--- src/rtl/decode_stage_if.sv ---
// Fetch-to-decode link: fetched PC/instruction, execute's flush request,
// and the combinational stall back to fetch.
interface decode_stage_if;
  logic [31:0] pc_in;
  logic [31:0] insn_in;
  logic        do_branch;
  logic        stall;

  modport master (output pc_in, output insn_in, output do_branch, input stall);
  modport slave  (input pc_in, input insn_in, input do_branch, output stall);
endinterface

--- src/rtl/decode_stage.sv ---
// Decode stage: field split, immediate extension, control generation and the D/E
// register, with load-use stall/replay through a one-entry hold buffer.
module decode_stage #(
  parameter logic [31:0] NOP_PC = 32'h0000_0000
) (
  input  logic          clock,
  input  logic          reset,
  decode_stage_if.slave fe,
  output logic          valid_out,
  output logic [31:0]   pc_out,
  output logic [5:0]    opcode_out,
  output logic [4:0]    rs_out,
  output logic [4:0]    rt_out,
  output logic [4:0]    dest_out,
  output logic [4:0]    shamt_out,
  output logic [5:0]    funct_out,
  output logic [31:0]   imm_out,
  output logic [25:0]   target_out,
  output logic          reg_write,
  output logic          mem_read,
  output logic          mem_write,
  output logic          alu_src,
  output logic          branch,
  output logic          jump,
  output logic          illegal
);
  localparam logic [5:0] OP_RTYPE = 6'h00, OP_J    = 6'h02, OP_JAL  = 6'h03;
  localparam logic [5:0] OP_BEQ   = 6'h04, OP_BNE  = 6'h05, OP_ADDIU = 6'h09;
  localparam logic [5:0] OP_SLTI  = 6'h0A, OP_ANDI = 6'h0C, OP_ORI  = 6'h0D;
  localparam logic [5:0] OP_LUI   = 6'h0F, OP_LW   = 6'h23, OP_SW   = 6'h2B;
  localparam logic [5:0] F_SLL = 6'h00, F_SRL = 6'h02, F_JR = 6'h08, F_ADD = 6'h20;
  localparam logic [5:0] F_ADDU = 6'h21, F_SUB = 6'h22, F_SUBU = 6'h23, F_AND = 6'h24;
  localparam logic [5:0] F_OR = 6'h25, F_SLT = 6'h2A;

  logic        r_hold_valid;
  logic [31:0] r_hold_pc;
  logic [31:0] r_hold_insn;

  logic [31:0] w_pc;
  logic [31:0] w_insn;
  logic        w_real;
  logic [5:0]  w_op;
  logic [5:0]  w_funct;
  logic [4:0]  w_rs;
  logic [4:0]  w_rt;
  logic [4:0]  w_rd;
  logic        w_rw;
  logic        w_mr;
  logic        w_mw;
  logic        w_as;
  logic        w_br;
  logic        w_jp;
  logic        w_il;
  logic        w_zext;
  logic        w_uses_rs;
  logic        w_uses_rt;
  logic [4:0]  w_dest;
  logic [31:0] w_imm;
  logic        w_hazard;

  // The hold buffer takes precedence over fetch; fetch sends NOP_PC while stalled.
  assign w_pc    = r_hold_valid ? r_hold_pc   : fe.pc_in;
  assign w_insn  = r_hold_valid ? r_hold_insn : fe.insn_in;
  assign w_real  = r_hold_valid | (fe.pc_in != NOP_PC);
  assign w_op    = w_insn[31:26];
  assign w_funct = w_insn[5:0];
  assign w_rs    = w_insn[25:21];
  assign w_rt    = w_insn[20:16];
  assign w_rd    = w_insn[15:11];
  assign w_imm   = w_zext ? {16'h0000, w_insn[15:0]} : {{16{w_insn[15]}}, w_insn[15:0]};

  // Opcode/funct decode into control, destination and source-use flags.
  always_comb begin
    w_rw = 1'b0; w_mr = 1'b0; w_mw = 1'b0; w_as = 1'b0;
    w_br = 1'b0; w_jp = 1'b0; w_il = 1'b0; w_zext = 1'b0;
    w_uses_rs = 1'b1; w_uses_rt = 1'b0; w_dest = 5'd0;
    case (w_op)
      OP_RTYPE: begin
        w_uses_rt = 1'b1;
        case (w_funct)
          F_ADD, F_ADDU, F_SUB, F_SUBU, F_AND, F_OR, F_SLT: begin
            w_rw = 1'b1; w_dest = w_rd;
          end
          F_SLL, F_SRL: begin
            w_rw = 1'b1; w_dest = w_rd; w_uses_rs = 1'b0;
          end
          F_JR:    begin w_jp = 1'b1; w_dest = w_rd; end
          default: w_il = 1'b1;
        endcase
      end
      OP_ADDIU, OP_SLTI: begin w_rw = 1'b1; w_as = 1'b1; w_dest = w_rt; end
      OP_ANDI, OP_ORI:   begin w_rw = 1'b1; w_as = 1'b1; w_dest = w_rt; w_zext = 1'b1; end
      OP_LUI:  begin w_rw = 1'b1; w_as = 1'b1; w_dest = w_rt; w_uses_rs = 1'b0; end
      OP_LW:   begin w_rw = 1'b1; w_mr = 1'b1; w_as = 1'b1; w_dest = w_rt; end
      OP_SW:   begin w_mw = 1'b1; w_as = 1'b1; w_uses_rt = 1'b1; end
      OP_BEQ, OP_BNE: begin w_br = 1'b1; w_uses_rt = 1'b1; end
      OP_J:    begin w_jp = 1'b1; w_uses_rs = 1'b0; end
      OP_JAL:  begin w_jp = 1'b1; w_rw = 1'b1; w_dest = 5'd31; w_uses_rs = 1'b0; end
      default: w_il = 1'b1;
    endcase
  end

  // Only a fresh fetch can be stalled; a replay's producer is always a bubble.
  assign w_hazard = valid_out & mem_read & (dest_out != 5'd0) & w_real & ~r_hold_valid
                  & ((w_uses_rs & (w_rs == dest_out)) | (w_uses_rt & (w_rt == dest_out)))
                  & ~fe.do_branch;
  assign fe.stall = w_hazard;

  // D/E pipeline register and hold buffer, flush over stall over issue.
  always_ff @(posedge clock) begin
    if (reset || fe.do_branch || w_hazard || !w_real) begin
      valid_out  <= 1'b0;
      pc_out     <= 32'h0000_0000;
      opcode_out <= 6'h00;
      rs_out     <= 5'd0;
      rt_out     <= 5'd0;
      dest_out   <= 5'd0;
      shamt_out  <= 5'd0;
      funct_out  <= 6'h00;
      imm_out    <= 32'h0000_0000;
      target_out <= 26'h000_0000;
      reg_write  <= 1'b0;
      mem_read   <= 1'b0;
      mem_write  <= 1'b0;
      alu_src    <= 1'b0;
      branch     <= 1'b0;
      jump       <= 1'b0;
      illegal    <= 1'b0;
    end else begin
      valid_out  <= 1'b1;
      pc_out     <= w_pc;
      opcode_out <= w_op;
      rs_out     <= w_rs;
      rt_out     <= w_rt;
      dest_out   <= w_dest;
      shamt_out  <= w_insn[10:6];
      funct_out  <= w_funct;
      imm_out    <= w_imm;
      target_out <= w_insn[25:0];
      reg_write  <= w_rw & (w_dest != 5'd0);
      mem_read   <= w_mr;
      mem_write  <= w_mw;
      alu_src    <= w_as;
      branch     <= w_br;
      jump       <= w_jp;
      illegal    <= w_il;
    end
    if (reset) begin
      r_hold_valid <= 1'b0;
      r_hold_pc    <= 32'h0000_0000;
      r_hold_insn  <= 32'h0000_0000;
    end else if (!fe.do_branch && w_hazard) begin
      r_hold_valid <= 1'b1;
      r_hold_pc    <= fe.pc_in;
      r_hold_insn  <= fe.insn_in;
    end else begin
      r_hold_valid <= 1'b0;
    end
  end
endmodule

--- src/flat_wrapper.sv ---
// flat-port wrapper written by rule: the top's interface ports become plain ports
module decode_stage_flat 
#(
  parameter logic [31:0] NOP_PC = 32'h0000_0000
)
  (clock, reset, valid_out, pc_out, opcode_out, rs_out, rt_out, dest_out, shamt_out, funct_out, imm_out, target_out, reg_write, mem_read, mem_write, alu_src, branch, jump, illegal, fe_pc_in, fe_insn_in, fe_do_branch, fe_stall);
  decode_stage_if fe_i ();
  input  logic clock;
  input  logic reset;
  output logic valid_out;
  output logic [31:0] pc_out;
  output logic [5:0] opcode_out;
  output logic [4:0] rs_out;
  output logic [4:0] rt_out;
  output logic [4:0] dest_out;
  output logic [4:0] shamt_out;
  output logic [5:0] funct_out;
  output logic [31:0] imm_out;
  output logic [25:0] target_out;
  output logic reg_write;
  output logic mem_read;
  output logic mem_write;
  output logic alu_src;
  output logic branch;
  output logic jump;
  output logic illegal;
  input wire logic [$bits(fe_i.pc_in)-1:0] fe_pc_in;
  input wire logic [$bits(fe_i.insn_in)-1:0] fe_insn_in;
  input wire logic [$bits(fe_i.do_branch)-1:0] fe_do_branch;
  output wire logic [$bits(fe_i.stall)-1:0] fe_stall;
  assign fe_i.pc_in = fe_pc_in;
  assign fe_i.insn_in = fe_insn_in;
  assign fe_i.do_branch = fe_do_branch;
  assign fe_stall = fe_i.stall;
  decode_stage #(.NOP_PC(NOP_PC)) u_core (.clock(clock), .reset(reset), .fe(fe_i), .valid_out(valid_out), .pc_out(pc_out), .opcode_out(opcode_out), .rs_out(rs_out), .rt_out(rt_out), .dest_out(dest_out), .shamt_out(shamt_out), .funct_out(funct_out), .imm_out(imm_out), .target_out(target_out), .reg_write(reg_write), .mem_read(mem_read), .mem_write(mem_write), .alu_src(alu_src), .branch(branch), .jump(jump), .illegal(illegal));
endmodule
--- config.mk ---
export PLATFORM = ihp-sg13g2
export DESIGN_NAME = decode_stage_flat
export DESIGN_NICKNAME = d
export VERILOG_FILES = /design/src/rtl/decode_stage_if.sv /design/src/rtl/decode_stage.sv /design/src/flat_wrapper.sv
export SDC_FILE = /design/constraint.sdc
export NUM_CORES = 1
export LEC_CHECK = 0
export BUFFER_PORTS_ARGS = -buffer_cell sg13g2_buf_2
export CORE_ASPECT_RATIO = 0.9
export CORE_MARGIN = 35
export CORE_UTILIZATION = 54
export DETAILED_ROUTE_END_ITERATION = 10
export GPL_ROUTABILITY_DRIVEN = 1
export PLACE_DENSITY_LB_ADDON = 0.05
export SLEW_MARGIN = 15
export SYNTH_ARGS = -nofsm -noshare
export SYNTH_HDL_FRONTEND = slang
export SYNTH_SLANG_ARGS = --single-unit
--- constraint.sdc ---
create_clock -name clock -period 1.8 [get_ports clock]
set_input_delay 0.36 -clock clock [delete_from_list [all_inputs] [get_ports clock]]
set_output_delay 0.36 -clock clock [all_outputs]
set_load 0.05 [all_outputs]
--- ihp-sg13g2_excerpts/config.mk ---
# Some lines of ihp-sg13g2/config.mk
# The design's config.mk overrides what is set with ?=.
export DONT_USE_CELLS += \
sg13g2_lgcp_1 \
sg13g2_sighold \
sg13g2_slgcp_1 \
sg13g2_dfrbp_2
export IO_PLACER_V ?= Metal2
export IO_PLACER_H ?= Metal3
export CORE_MARGIN ?= 17.5
export PLACE_DENSITY ?= 0.65
export MIN_ROUTING_LAYER    ?= Metal2
export MAX_ROUTING_LAYER    ?= Metal5
--- ihp-sg13g2_excerpts/tech.lef ---
# Some lines of ihp-sg13g2/lef/sg13g2_tech.lef
LAYER Metal1
  TYPE ROUTING ;
  DIRECTION HORIZONTAL ;
  PITCH 0.42 ;
  WIDTH 0.16 ;
END Metal1
LAYER Metal2
  TYPE ROUTING ;
  DIRECTION VERTICAL ;
  PITCH 0.48 ;
  WIDTH 0.20 ;
END Metal2
LAYER Metal3
  TYPE ROUTING ;
  DIRECTION HORIZONTAL ;
  PITCH 0.42 ;
  WIDTH 0.20 ;
END Metal3
LAYER Metal4
  TYPE ROUTING ;
  DIRECTION VERTICAL ;
  PITCH 0.48 ;
  WIDTH 0.20 ;
END Metal4
LAYER Metal5
  TYPE ROUTING ;
  DIRECTION HORIZONTAL ;
  PITCH 0.42 ;
  WIDTH 0.20 ;
END Metal5
# Some lines of ihp-sg13g2/lef/sg13g2_stdcell.lef
SITE CoreSite
  CLASS CORE ;
  SIZE 0.48 BY 3.78 ;
END CoreSite
--- ihp-sg13g2_excerpts/setRC.tcl ---
# Some lines of ihp-sg13g2/setRC.tcl
# kohm/um and pF/um, for estimates until the routed wires are extracted.
set_layer_rc -layer Metal2 -resistance 2.53519E-03 -capacitance 1.69121E-04
set_layer_rc -layer Metal3 -resistance 1.54329E-03 -capacitance 1.82832E-04
set_layer_rc -layer Metal4 -resistance 6.31424E-04 -capacitance 1.66454E-04
set_layer_rc -layer Metal5 -resistance 6.84051E-04 -capacitance 8.57431E-05
set_wire_rc -signal -resistance 2.07259E-03 -capacitance 1.73072E-04
set_wire_rc -clock -resistance 2.48603E-03 -capacitance 1.44812E-04
--- ihp-sg13g2_excerpts/cells.lib ---
/* Parts of the Liberty data used for synthesis and timing (excerpt, values as in the source).
   Cells: for some kinds of gate, the type with the most instances after synthesis. Some cells of
   the worst setup path after synthesis are included. Some of that path's arcs have their delay
   table, with only the index points near the path's slews and loads. Where several tables fit an
   arc's edges, the slowest sets its delay; tables that set no delay on this path are left out.
   Everything else is left out. */
/* ihp-sg13g2/lib/sg13g2_stdcell_typ_1p20V_25C.lib */
library (sg13g2_stdcell_typ_1p20V_25C) {
  delay_model : table_lookup;
  capacitive_load_unit (1,pf);
  leakage_power_unit : "1pW";
  time_unit : "1ns";
  voltage_unit : "1V";
  nom_temperature : 25;
  nom_voltage : 1.2;
  operating_conditions (sg13g2_stdcell_typ_1p20V_25C) {
    process : 1;
    temperature : 25;
    voltage : 1.2;
  }
  lu_table_template (TIMING_DELAY_7x7ds1) {
    variable_1 : input_net_transition;
    variable_2 : total_output_net_capacitance;
  }
  cell (sg13g2_buf_1) {
    area : 7.2576;
    cell_leakage_power : 110.317;
    pin (X) {
      direction : "output";
      function : "A";
      max_capacitance : 0.3;
    }
    pin (A) {
      direction : "input";
      capacitance : 0.00226339;
      rise_capacitance : 0.00229273;
      fall_capacitance : 0.00223405;
    }
  }
  cell (sg13g2_buf_16) {
    area : 45.36;
    pin (X) {
      direction : "output";
      function : "A";
      max_capacitance : 4.8;
      timing () {
        related_pin : "A";
        timing_sense : positive_unate;
        timing_type : combinational;
        cell_rise (TIMING_DELAY_7x7ds1) {
          index_1 ("0.0186, 0.0966, 0.174");
          index_2 ("0.001, 0.3744");
          values ( \
            "0.0559696, 0.129942", \
            "0.09361, 0.168776", \
            "0.118026, 0.195208" \
          );
        }
      }
    }
    pin (A) {
      direction : "input";
      capacitance : 0.0170499;
      rise_capacitance : 0.0173358;
      fall_capacitance : 0.016764;
    }
  }
  cell (sg13g2_dfrbpq_1) {
    area : 48.9888;
    cell_leakage_power : 510.516;
    pin (Q) {
      direction : "output";
      function : "IQ";
      max_capacitance : 0.3;
      timing () {
        related_pin : "CLK";
        timing_sense : non_unate;
        timing_type : rising_edge;
        cell_rise (TIMING_DELAY_7x7ds1) {
          index_1 ("0.0186, 0.0966");
          index_2 ("0.001, 0.0234, 0.039");
          values ( \
            "0.156312, 0.221556, 0.264872", \
            "0.193883, 0.259702, 0.303134" \
          );
        }
      }
    }
    pin (CLK) {
      direction : "input";
      capacitance : 0.00276968;
      rise_capacitance : 0.00296935;
      fall_capacitance : 0.00253673;
    }
    pin (D) {
      direction : "input";
      capacitance : 0.00141962;
      rise_capacitance : 0.00140953;
      fall_capacitance : 0.00142972;
    }
    pin (RESET_B) {
      direction : "input";
      capacitance : 0.00508666;
      rise_capacitance : 0.00509659;
      fall_capacitance : 0.00507838;
    }
    ff (IQ,IQN) {
      clear : "RESET_B'";
      clocked_on : "CLK";
      next_state : "D";
    }
  }
  cell (sg13g2_mux2_1) {
    area : 18.144;
    cell_leakage_power : 246.339;
    pin (X) {
      direction : "output";
      function : "(!S*A0)+(S*A1)";
      max_capacitance : 0.3;
    }
    pin (A0) {
      direction : "input";
      capacitance : 0.00278055;
      rise_capacitance : 0.00282301;
      fall_capacitance : 0.00273808;
    }
    pin (A1) {
      direction : "input";
      capacitance : 0.00288461;
      rise_capacitance : 0.0029269;
      fall_capacitance : 0.00284232;
    }
    pin (S) {
      direction : "input";
      capacitance : 0.00505031;
      rise_capacitance : 0.00509659;
      fall_capacitance : 0.00500403;
    }
  }
  cell (sg13g2_mux2_2) {
    area : 19.9584;
    pin (X) {
      direction : "output";
      function : "(!S*A0)+(S*A1)";
      max_capacitance : 0.6;
      timing () {
        related_pin : "S";
        timing_sense : negative_unate;
        timing_type : combinational;
        when : "(A0 * !A1)";
        cell_fall (TIMING_DELAY_7x7ds1) {
          index_1 ("0.0186, 0.0966, 0.174");
          index_2 ("0.001, 0.0468, 0.078");
          values ( \
            "0.15996, 0.238554, 0.27659", \
            "0.193317, 0.272163, 0.310003", \
            "0.214624, 0.293276, 0.331283" \
          );
        }
      }
    }
    pin (A0) {
      direction : "input";
      capacitance : 0.00277208;
      rise_capacitance : 0.00281155;
      fall_capacitance : 0.0027326;
    }
    pin (A1) {
      direction : "input";
      capacitance : 0.00287527;
      rise_capacitance : 0.00291488;
      fall_capacitance : 0.00283566;
    }
    pin (S) {
      direction : "input";
      capacitance : 0.00504218;
      rise_capacitance : 0.0050886;
      fall_capacitance : 0.00499575;
    }
  }
  cell (sg13g2_nand4_1) {
    area : 10.8864;
    pin (Y) {
      direction : "output";
      function : "!(A*B*C*D)";
      max_capacitance : 0.3;
      timing () {
        related_pin : "D";
        timing_sense : negative_unate;
        timing_type : combinational;
        cell_fall (TIMING_DELAY_7x7ds1) {
          index_1 ("0.0186, 0.0966");
          index_2 ("0.001, 0.0234");
          values ( \
            "0.0829563, 0.26089", \
            "0.108794, 0.289985" \
          );
        }
      }
    }
    pin (A) {
      direction : "input";
      capacitance : 0.00287103;
      rise_capacitance : 0.00290247;
      fall_capacitance : 0.00283958;
    }
    pin (B) {
      direction : "input";
      capacitance : 0.00301034;
      rise_capacitance : 0.00310698;
      fall_capacitance : 0.00291369;
    }
    pin (C) {
      direction : "input";
      capacitance : 0.00302907;
      rise_capacitance : 0.00313842;
      fall_capacitance : 0.00291972;
    }
    pin (D) {
      direction : "input";
      capacitance : 0.00299934;
      rise_capacitance : 0.00312127;
      fall_capacitance : 0.00287742;
    }
  }
  cell (sg13g2_nor2b_1) {
    area : 9.072;
    cell_leakage_power : 130.258;
    pin (Y) {
      direction : "output";
      function : "!(A+!B_N)";
      max_capacitance : 0.3;
    }
    pin (A) {
      direction : "input";
      capacitance : 0.00292348;
      rise_capacitance : 0.00299738;
      fall_capacitance : 0.00284958;
    }
    pin (B_N) {
      direction : "input";
      capacitance : 0.00226593;
      rise_capacitance : 0.00229613;
      fall_capacitance : 0.00223574;
    }
  }
}
; ---- Word-level counts from Yosys, hierarchy flattened
; Cells that the tools add are included.
[totals]
ff_bits = 180
in_bits = 67
out_inout_bits = 131
wordCells = 100
[classes]
n_eq_ne = 22
muxes = 20
n_bitwise = 13
n_reduce_logical = 24
[op_table]
columns = cell, n
row1 = two-way mux 32 bit, 2
row2 = "== test 6 bit, second input constant", 9
row3 = "== test 6 x 4 -> 1 bit, second input constant", 6
row4 = nonzero test 32 bit, 1
row5 = "== test 6 x 2 -> 1 bit, second input constant", 3
row6 = case mux 5 bit (3 select lines), 1
row7 = OR reduction 7 bit, 2
row8 = "== test 6 x 3 -> 1 bit, second input constant", 2
row9 = zero test 6 bit, 2
row10 = two-way mux 1 bit, 12
row11 = OR reduction 11 bit, 1
row12 = == test 5 bit, 2
row13 = nonzero test 5 bit, 2
row14 = OR reduction 10 bit, 1
row15 = OR reduction 2 bit, 5
row16 = bitwise AND 1 bit, 9
row17 = OR reduction 9 bit, 1
row18 = case mux 1 bit (2 select lines), 4
row19 = OR reduction 6 bit, 1
row20 = two-way mux 5 bit, 1
row21 = OR reduction 4 bit, 1
row22 = logical OR 1 bit, 3
row23 = OR reduction 3 bit, 1
row24 = zero test 1 bit, 2
row25 = other kinds (3), 5

; ---- Logic depth before layout (Yosys ltp)
[depth]
ltp_word = 12
depth_mapped = 13

; ---- Worst setup path before layout
; No wires, ideal clock.
[synth_timing]
kind = register to output
from = reg u_core.r_hold_valid
to = out fe_stall
arrival_ps = 1244
required_time_ps = 1440
slack_ps = 196
path_stages_with_launch = 10
cell_sequence = dfrbpq_1 > buf_16 > buf_16 > mux2_2 > xnor2_1 > nand4_1 > nor3_1 > a22oi_1 > nor2_2 > buf_8
[synth_between]
elab_chain_cells = 9
elab_cells_between_ends = 27
classes_between = eq/ne: 9 / mux: 4 / bitwise: 9 / reduce/logical: 5
[synth_lines]
columns = item, line
row1 = start: declaration, decode_stage.sv:35  ; logic r_hold_valid;
row2 = start signal: assignment, decode_stage.sv:149  ; r_hold_valid <= 1'b0;
row3 = start signal: assignment, decode_stage.sv:153  ; r_hold_valid <= 1'b1;
row4 = start signal: assignment, decode_stage.sv:157  ; r_hold_valid <= 1'b0;
row5 = two-way mux 32 bit, decode_stage.sv:63  ; assign w_insn = r_hold_valid ? r_hold_insn : fe.insn_in;
row6 = == test 6 x 2 -> 1 bit / zero test 6 bit (equally long branches), decode_stage.sv:80  ; case (w_funct)
row7 = OR reduction 2 bit, --
row8 = two-way mux 1 bit, decode_stage.sv:80
row9 = case mux 1 bit (2 select lines), decode_stage.sv:77  ; case (w_op)
row10 = bitwise AND 1 bit, decode_stage.sv:105  ; & ((w_uses_rs & (w_rs == dest_out)) | (w_uses_rt & (w_rt == dest_out)))
row11 = OR 1 bit, decode_stage.sv:105
row12 = bitwise AND 1 bit *, decode_stage.sv:105
row13 = bitwise AND 1 bit *, decode_stage.sv:106  ; & ~fe.do_branch;
row14 = end: declaration, flat_wrapper.sv:30  ; output wire logic [$bits(fe_i.stall)-1:0] fe_stall;
; Every way passes the cells marked *; elsewhere a longest branch is shown, timed or not.

; ---- Worst setup path after layout
; Ends and elaborated chain as after synthesis.

; ---- Use of the excerpt's cells after synthesis
[synth_cells_by_type]
columns = cell, n, area_um2
row1 = nor2b_1, 156, 1415.2
row2 = dfrbpq_1, 143, 7005.4
row3 = mux2_1, 86, 1560.4
row4 = buf_1, 79, 573.4
row5 = buf_16, 8, 362.9
row6 = mux2_2, 4, 79.8
row7 = nand4_1, 4, 43.5
row8 = other types (26), 251, 2391.2
row9 = all cells, 731, 13431.9

; ---- Worst setup path after synthesis, arc by arc
; No wires, ideal clock.
[synth_path_start]
kind = register to output
launch_clock_arrival_ns = 0.0000
[synth_arcs]
columns = cell, arc, edge_in_out, input_slew_ns, fanout, load_cap_pF, arc_delay_ns
row1 = dfrbpq_1, CLK to Q, rise to rise, 0.0000, 1, 0.0173, 0.1948
row2 = buf_16, A to X, rise to rise, 0.0798, 9, 0.0503, 0.0954
row3 = buf_16, A to X, rise to rise, 0.0291, 10, 0.0503, 0.0708
row4 = mux2_2, S to X, rise to fall, 0.0269, 4, 0.0125, 0.1832
row5 = xnor2_1, B to Y, fall to rise, 0.0508, 1, 0.0031, 0.0717
row6 = nand4_1, D to Y, rise to fall, 0.0835, 1, 0.0030, 0.1208
row7 = nor3_1, B to Y, fall to rise, 0.0808, 1, 0.0031, 0.1101
row8 = a22oi_1, B2 to Y, rise to fall, 0.0856, 3, 0.0115, 0.1072
row9 = nor2_2, A to Y, fall to rise, 0.1058, 2, 0.0260, 0.1476
row10 = buf_8, A to X, rise to rise, 0.1281, 10, 0.0959, 0.1418
[synth_path_end]
arrival_ns = 1.2436
required_time_ns = 1.4400
slack_ns = 0.1964

==> out/qor.csv <==
metric;value;unit
vias_per_cell;5.18;
syn2layout_area_growth;35.4;%
setup_tns;-12200;ps
start_util;56.3;%
syn_area_per_cell;18.4;sq um
cts-root-buf;buf_8;
maxCapViolCount;0;
clockBufferDepth;3;
outcome;finished, violations left;
cts_buffers;49;
fp.dieArea;51900;sq um
cts_tree;built;
grt_pass1_wl;47600;um
synth_top_cell_by_area;dfrbpq_1;
rows;38;
timing.slew.headroom;86.7;%
place.gp.congestion;0.684;
grt_max_degree;17;
cts_sinks;143;
insertion_delay;370;ps
tightestPinTransition;333;ps
wl_metal2;17800;um
antenna_left;0;
finalMaxSlewViolations;0;
wl_per_cell;28.2;um
overflow;0;
drtPass1Iterations;4;
rsz0062_at_grt;true;
leakage;501;nW
vdd_drop_max;9440;uV
synth_top_area_share;52.2;%
hpwl;26700;um
cts_max_level;5;
ys_types;33;
die_y;220;um
hold_class;in2reg;
hold_buffers;0;
routed-wl-metal3;14900;um
ioPinCount;198;
path_clk_slew;30;ps
drt_iter0_drc;275;
yosys_warnings;1;
ys_ff_latch;143;
layout_setup_ws;-256;ps
critPathKind;reg2out;
tapCellCount;0;
drive_gt1_share;25.3;%
port-buffer-count;197;
power;0.00883;W
fmax;0.486;GHz
report.final.hold_viol_count;0;
place_ws;-179;ps
critical_path_arrival;1700;ps
core_area;23900;sq um
setup_viol;134;
powerDensity;486;nW/um^2
critPathCaptureType;primary output;
syn_inst;731;
grt_antenna_before_repair;0;
n_antenna_cell;0;
nNetsFinal;1233;
skew;5.71;ps
final_util;76.2;%
wirelength;33300;um
seq_area_frac_synth;52.2;%
synth_area_leaders;dfrbpq_1 (52%), mux2_1 (12%), nor2b_1 (11%), buf_1 (4.3%), nor2_1 (3.3%);
grtUsageTotal;8.26;%
cp_max_fo;6;
finalCritPeriodShare;114;%
fp.dieW;236;um
synth_area;13400;sq um
vias;6113;
drv_fanout;1;
wl_metal4;613;um
required;1440;ps
violations;max-fanout violations, negative setup slack;
period_needed;2060;ps
start_kind;flop;
drcViolationCount;0;
grt_pass1_vias;6506;
-- sequential cells by signal (all words and copies together), names as in the netlist --
name                 count
u_core.r_hold_insn      32
u_core.dest_out          5
u_core.valid_out         1
u_core.reg_write         1
u_core.imm_out           1
u_core.branch            1
u_core.illegal           1
u_core.target_out       26
u_core.mem_write         1
u_core.jump              1
u_core.opcode_out        6
u_core.r_hold_valid      1
u_core.alu_src           1
u_core.mem_read          1
u_core.r_hold_pc        32
u_core.pc_out           32
-- Yosys cell counts, drive strengths merged --
library cell,instances
a21o,3
a21oi,46
a221oi,6
a22oi,4
and2,44
and4,1
buf,99
dfrbpq,143
inv,4
mux2,90
nand2,7
nand2b,5
nand3,4
nand3b,5
nand4,4
nor2,62
nor2b,157
nor3,8
nor4,15
o21ai,5
or2,4
or4,3
tiehi,1
xnor2,9
xor2,2
-- cells by family after synthesis --
family,share of synthesized area (%)
other,0.0540
XOR/XNOR,1.19
flip-flops,52.2
AND/OR/NAND/NOR,21.2
multiplexers,12.2
buffers and inverters,8.47
AO/OA/AOI/OAI,4.70
-- layout by cell type (no fill, tap or decap), types with 18 or more instances in the layout --
master,synthesis,final
a21oi_1,46,45
and2_1,44,44
buf_1,79,110
buf_2,6,207
buf_8,4,51
dfrbpq_1,143,142
inv_1,3,18
mux2_1,86,84
nor2_1,61,60
nor2b_1,156,156
tiehi,1,143
-- final cells by class --
class,count,area (sq um)
inverter,4,27.2
timing repair buffer,341,3190
multi-input combinational,484,5340
clock buffer,49,1500
clock inverter,15,81.6
tie,143,1040
fill,989,5670
sequential,143,7010
-- worst paths after layout --
check | startpoint | end | slack, ps | cells past startpoint
min reg2reg | u_core.r_hold_pc[8]$_SDFFE_PP0P_ | u_core.pc_out[8]$_SDFF_PP0_ | 340 | 3
max | u_core.r_hold_valid$_SDFF_PP0_ | fe_stall | -260 | 10
min | fe_pc_in[26] | u_core.pc_out[26]$_SDFF_PP0_ | 190 | 3
max reg2reg | u_core.r_hold_valid$_SDFF_PP0_ | u_core.illegal$_SDFF_PP0_ | -150 | 18
-- where the power goes --
group / internal [W] / switching (W)
Clock: 0.00266 / 0.00115
Sequential: 0.00437 / 0.0000156
Combinational: 0.000224 / 0.000412
Total: 0.00725 / 0.00158
-- layer usage --
layer	part of all wire [%]	global-route usage [%]	up-vias
Metal5	0	0	-
Metal4	1.8	0.191	0
Metal3	45	13.3	91
Metal2	53	20.2	2790
Metal1	-	-	3232
-- worst max-delay path, cell delays in order (launching register included) --
cell	delay [ps]
dfrbpq_2	240
buf_1	100
buf_1	100
nor2_2	40
a22oi_1	110
buf_1	130
nor4_2	50
nor4_2	110
a22oi_1	180
nor2_2	140
buf_8	120
-- stage by stage --
stage	area (sq um)	std cells	hold slack, ps
2_1_floorplan	14500	873	320
3_3_place_gp	16200	1084	336
3_5_place_dp	16200	1084	338
4_1_cts	18000	1173	166
5_1_grt	18200	1179	159
6_report	18200	1179	188
-- timing repair --
action                     4_1_cts  5_1_grt
setup buffers                   25       14
setup endpoints to repair       82      144
gates resized for setup         19       21
pin swaps                        5        9
Power figures use the tool's default switching activity.
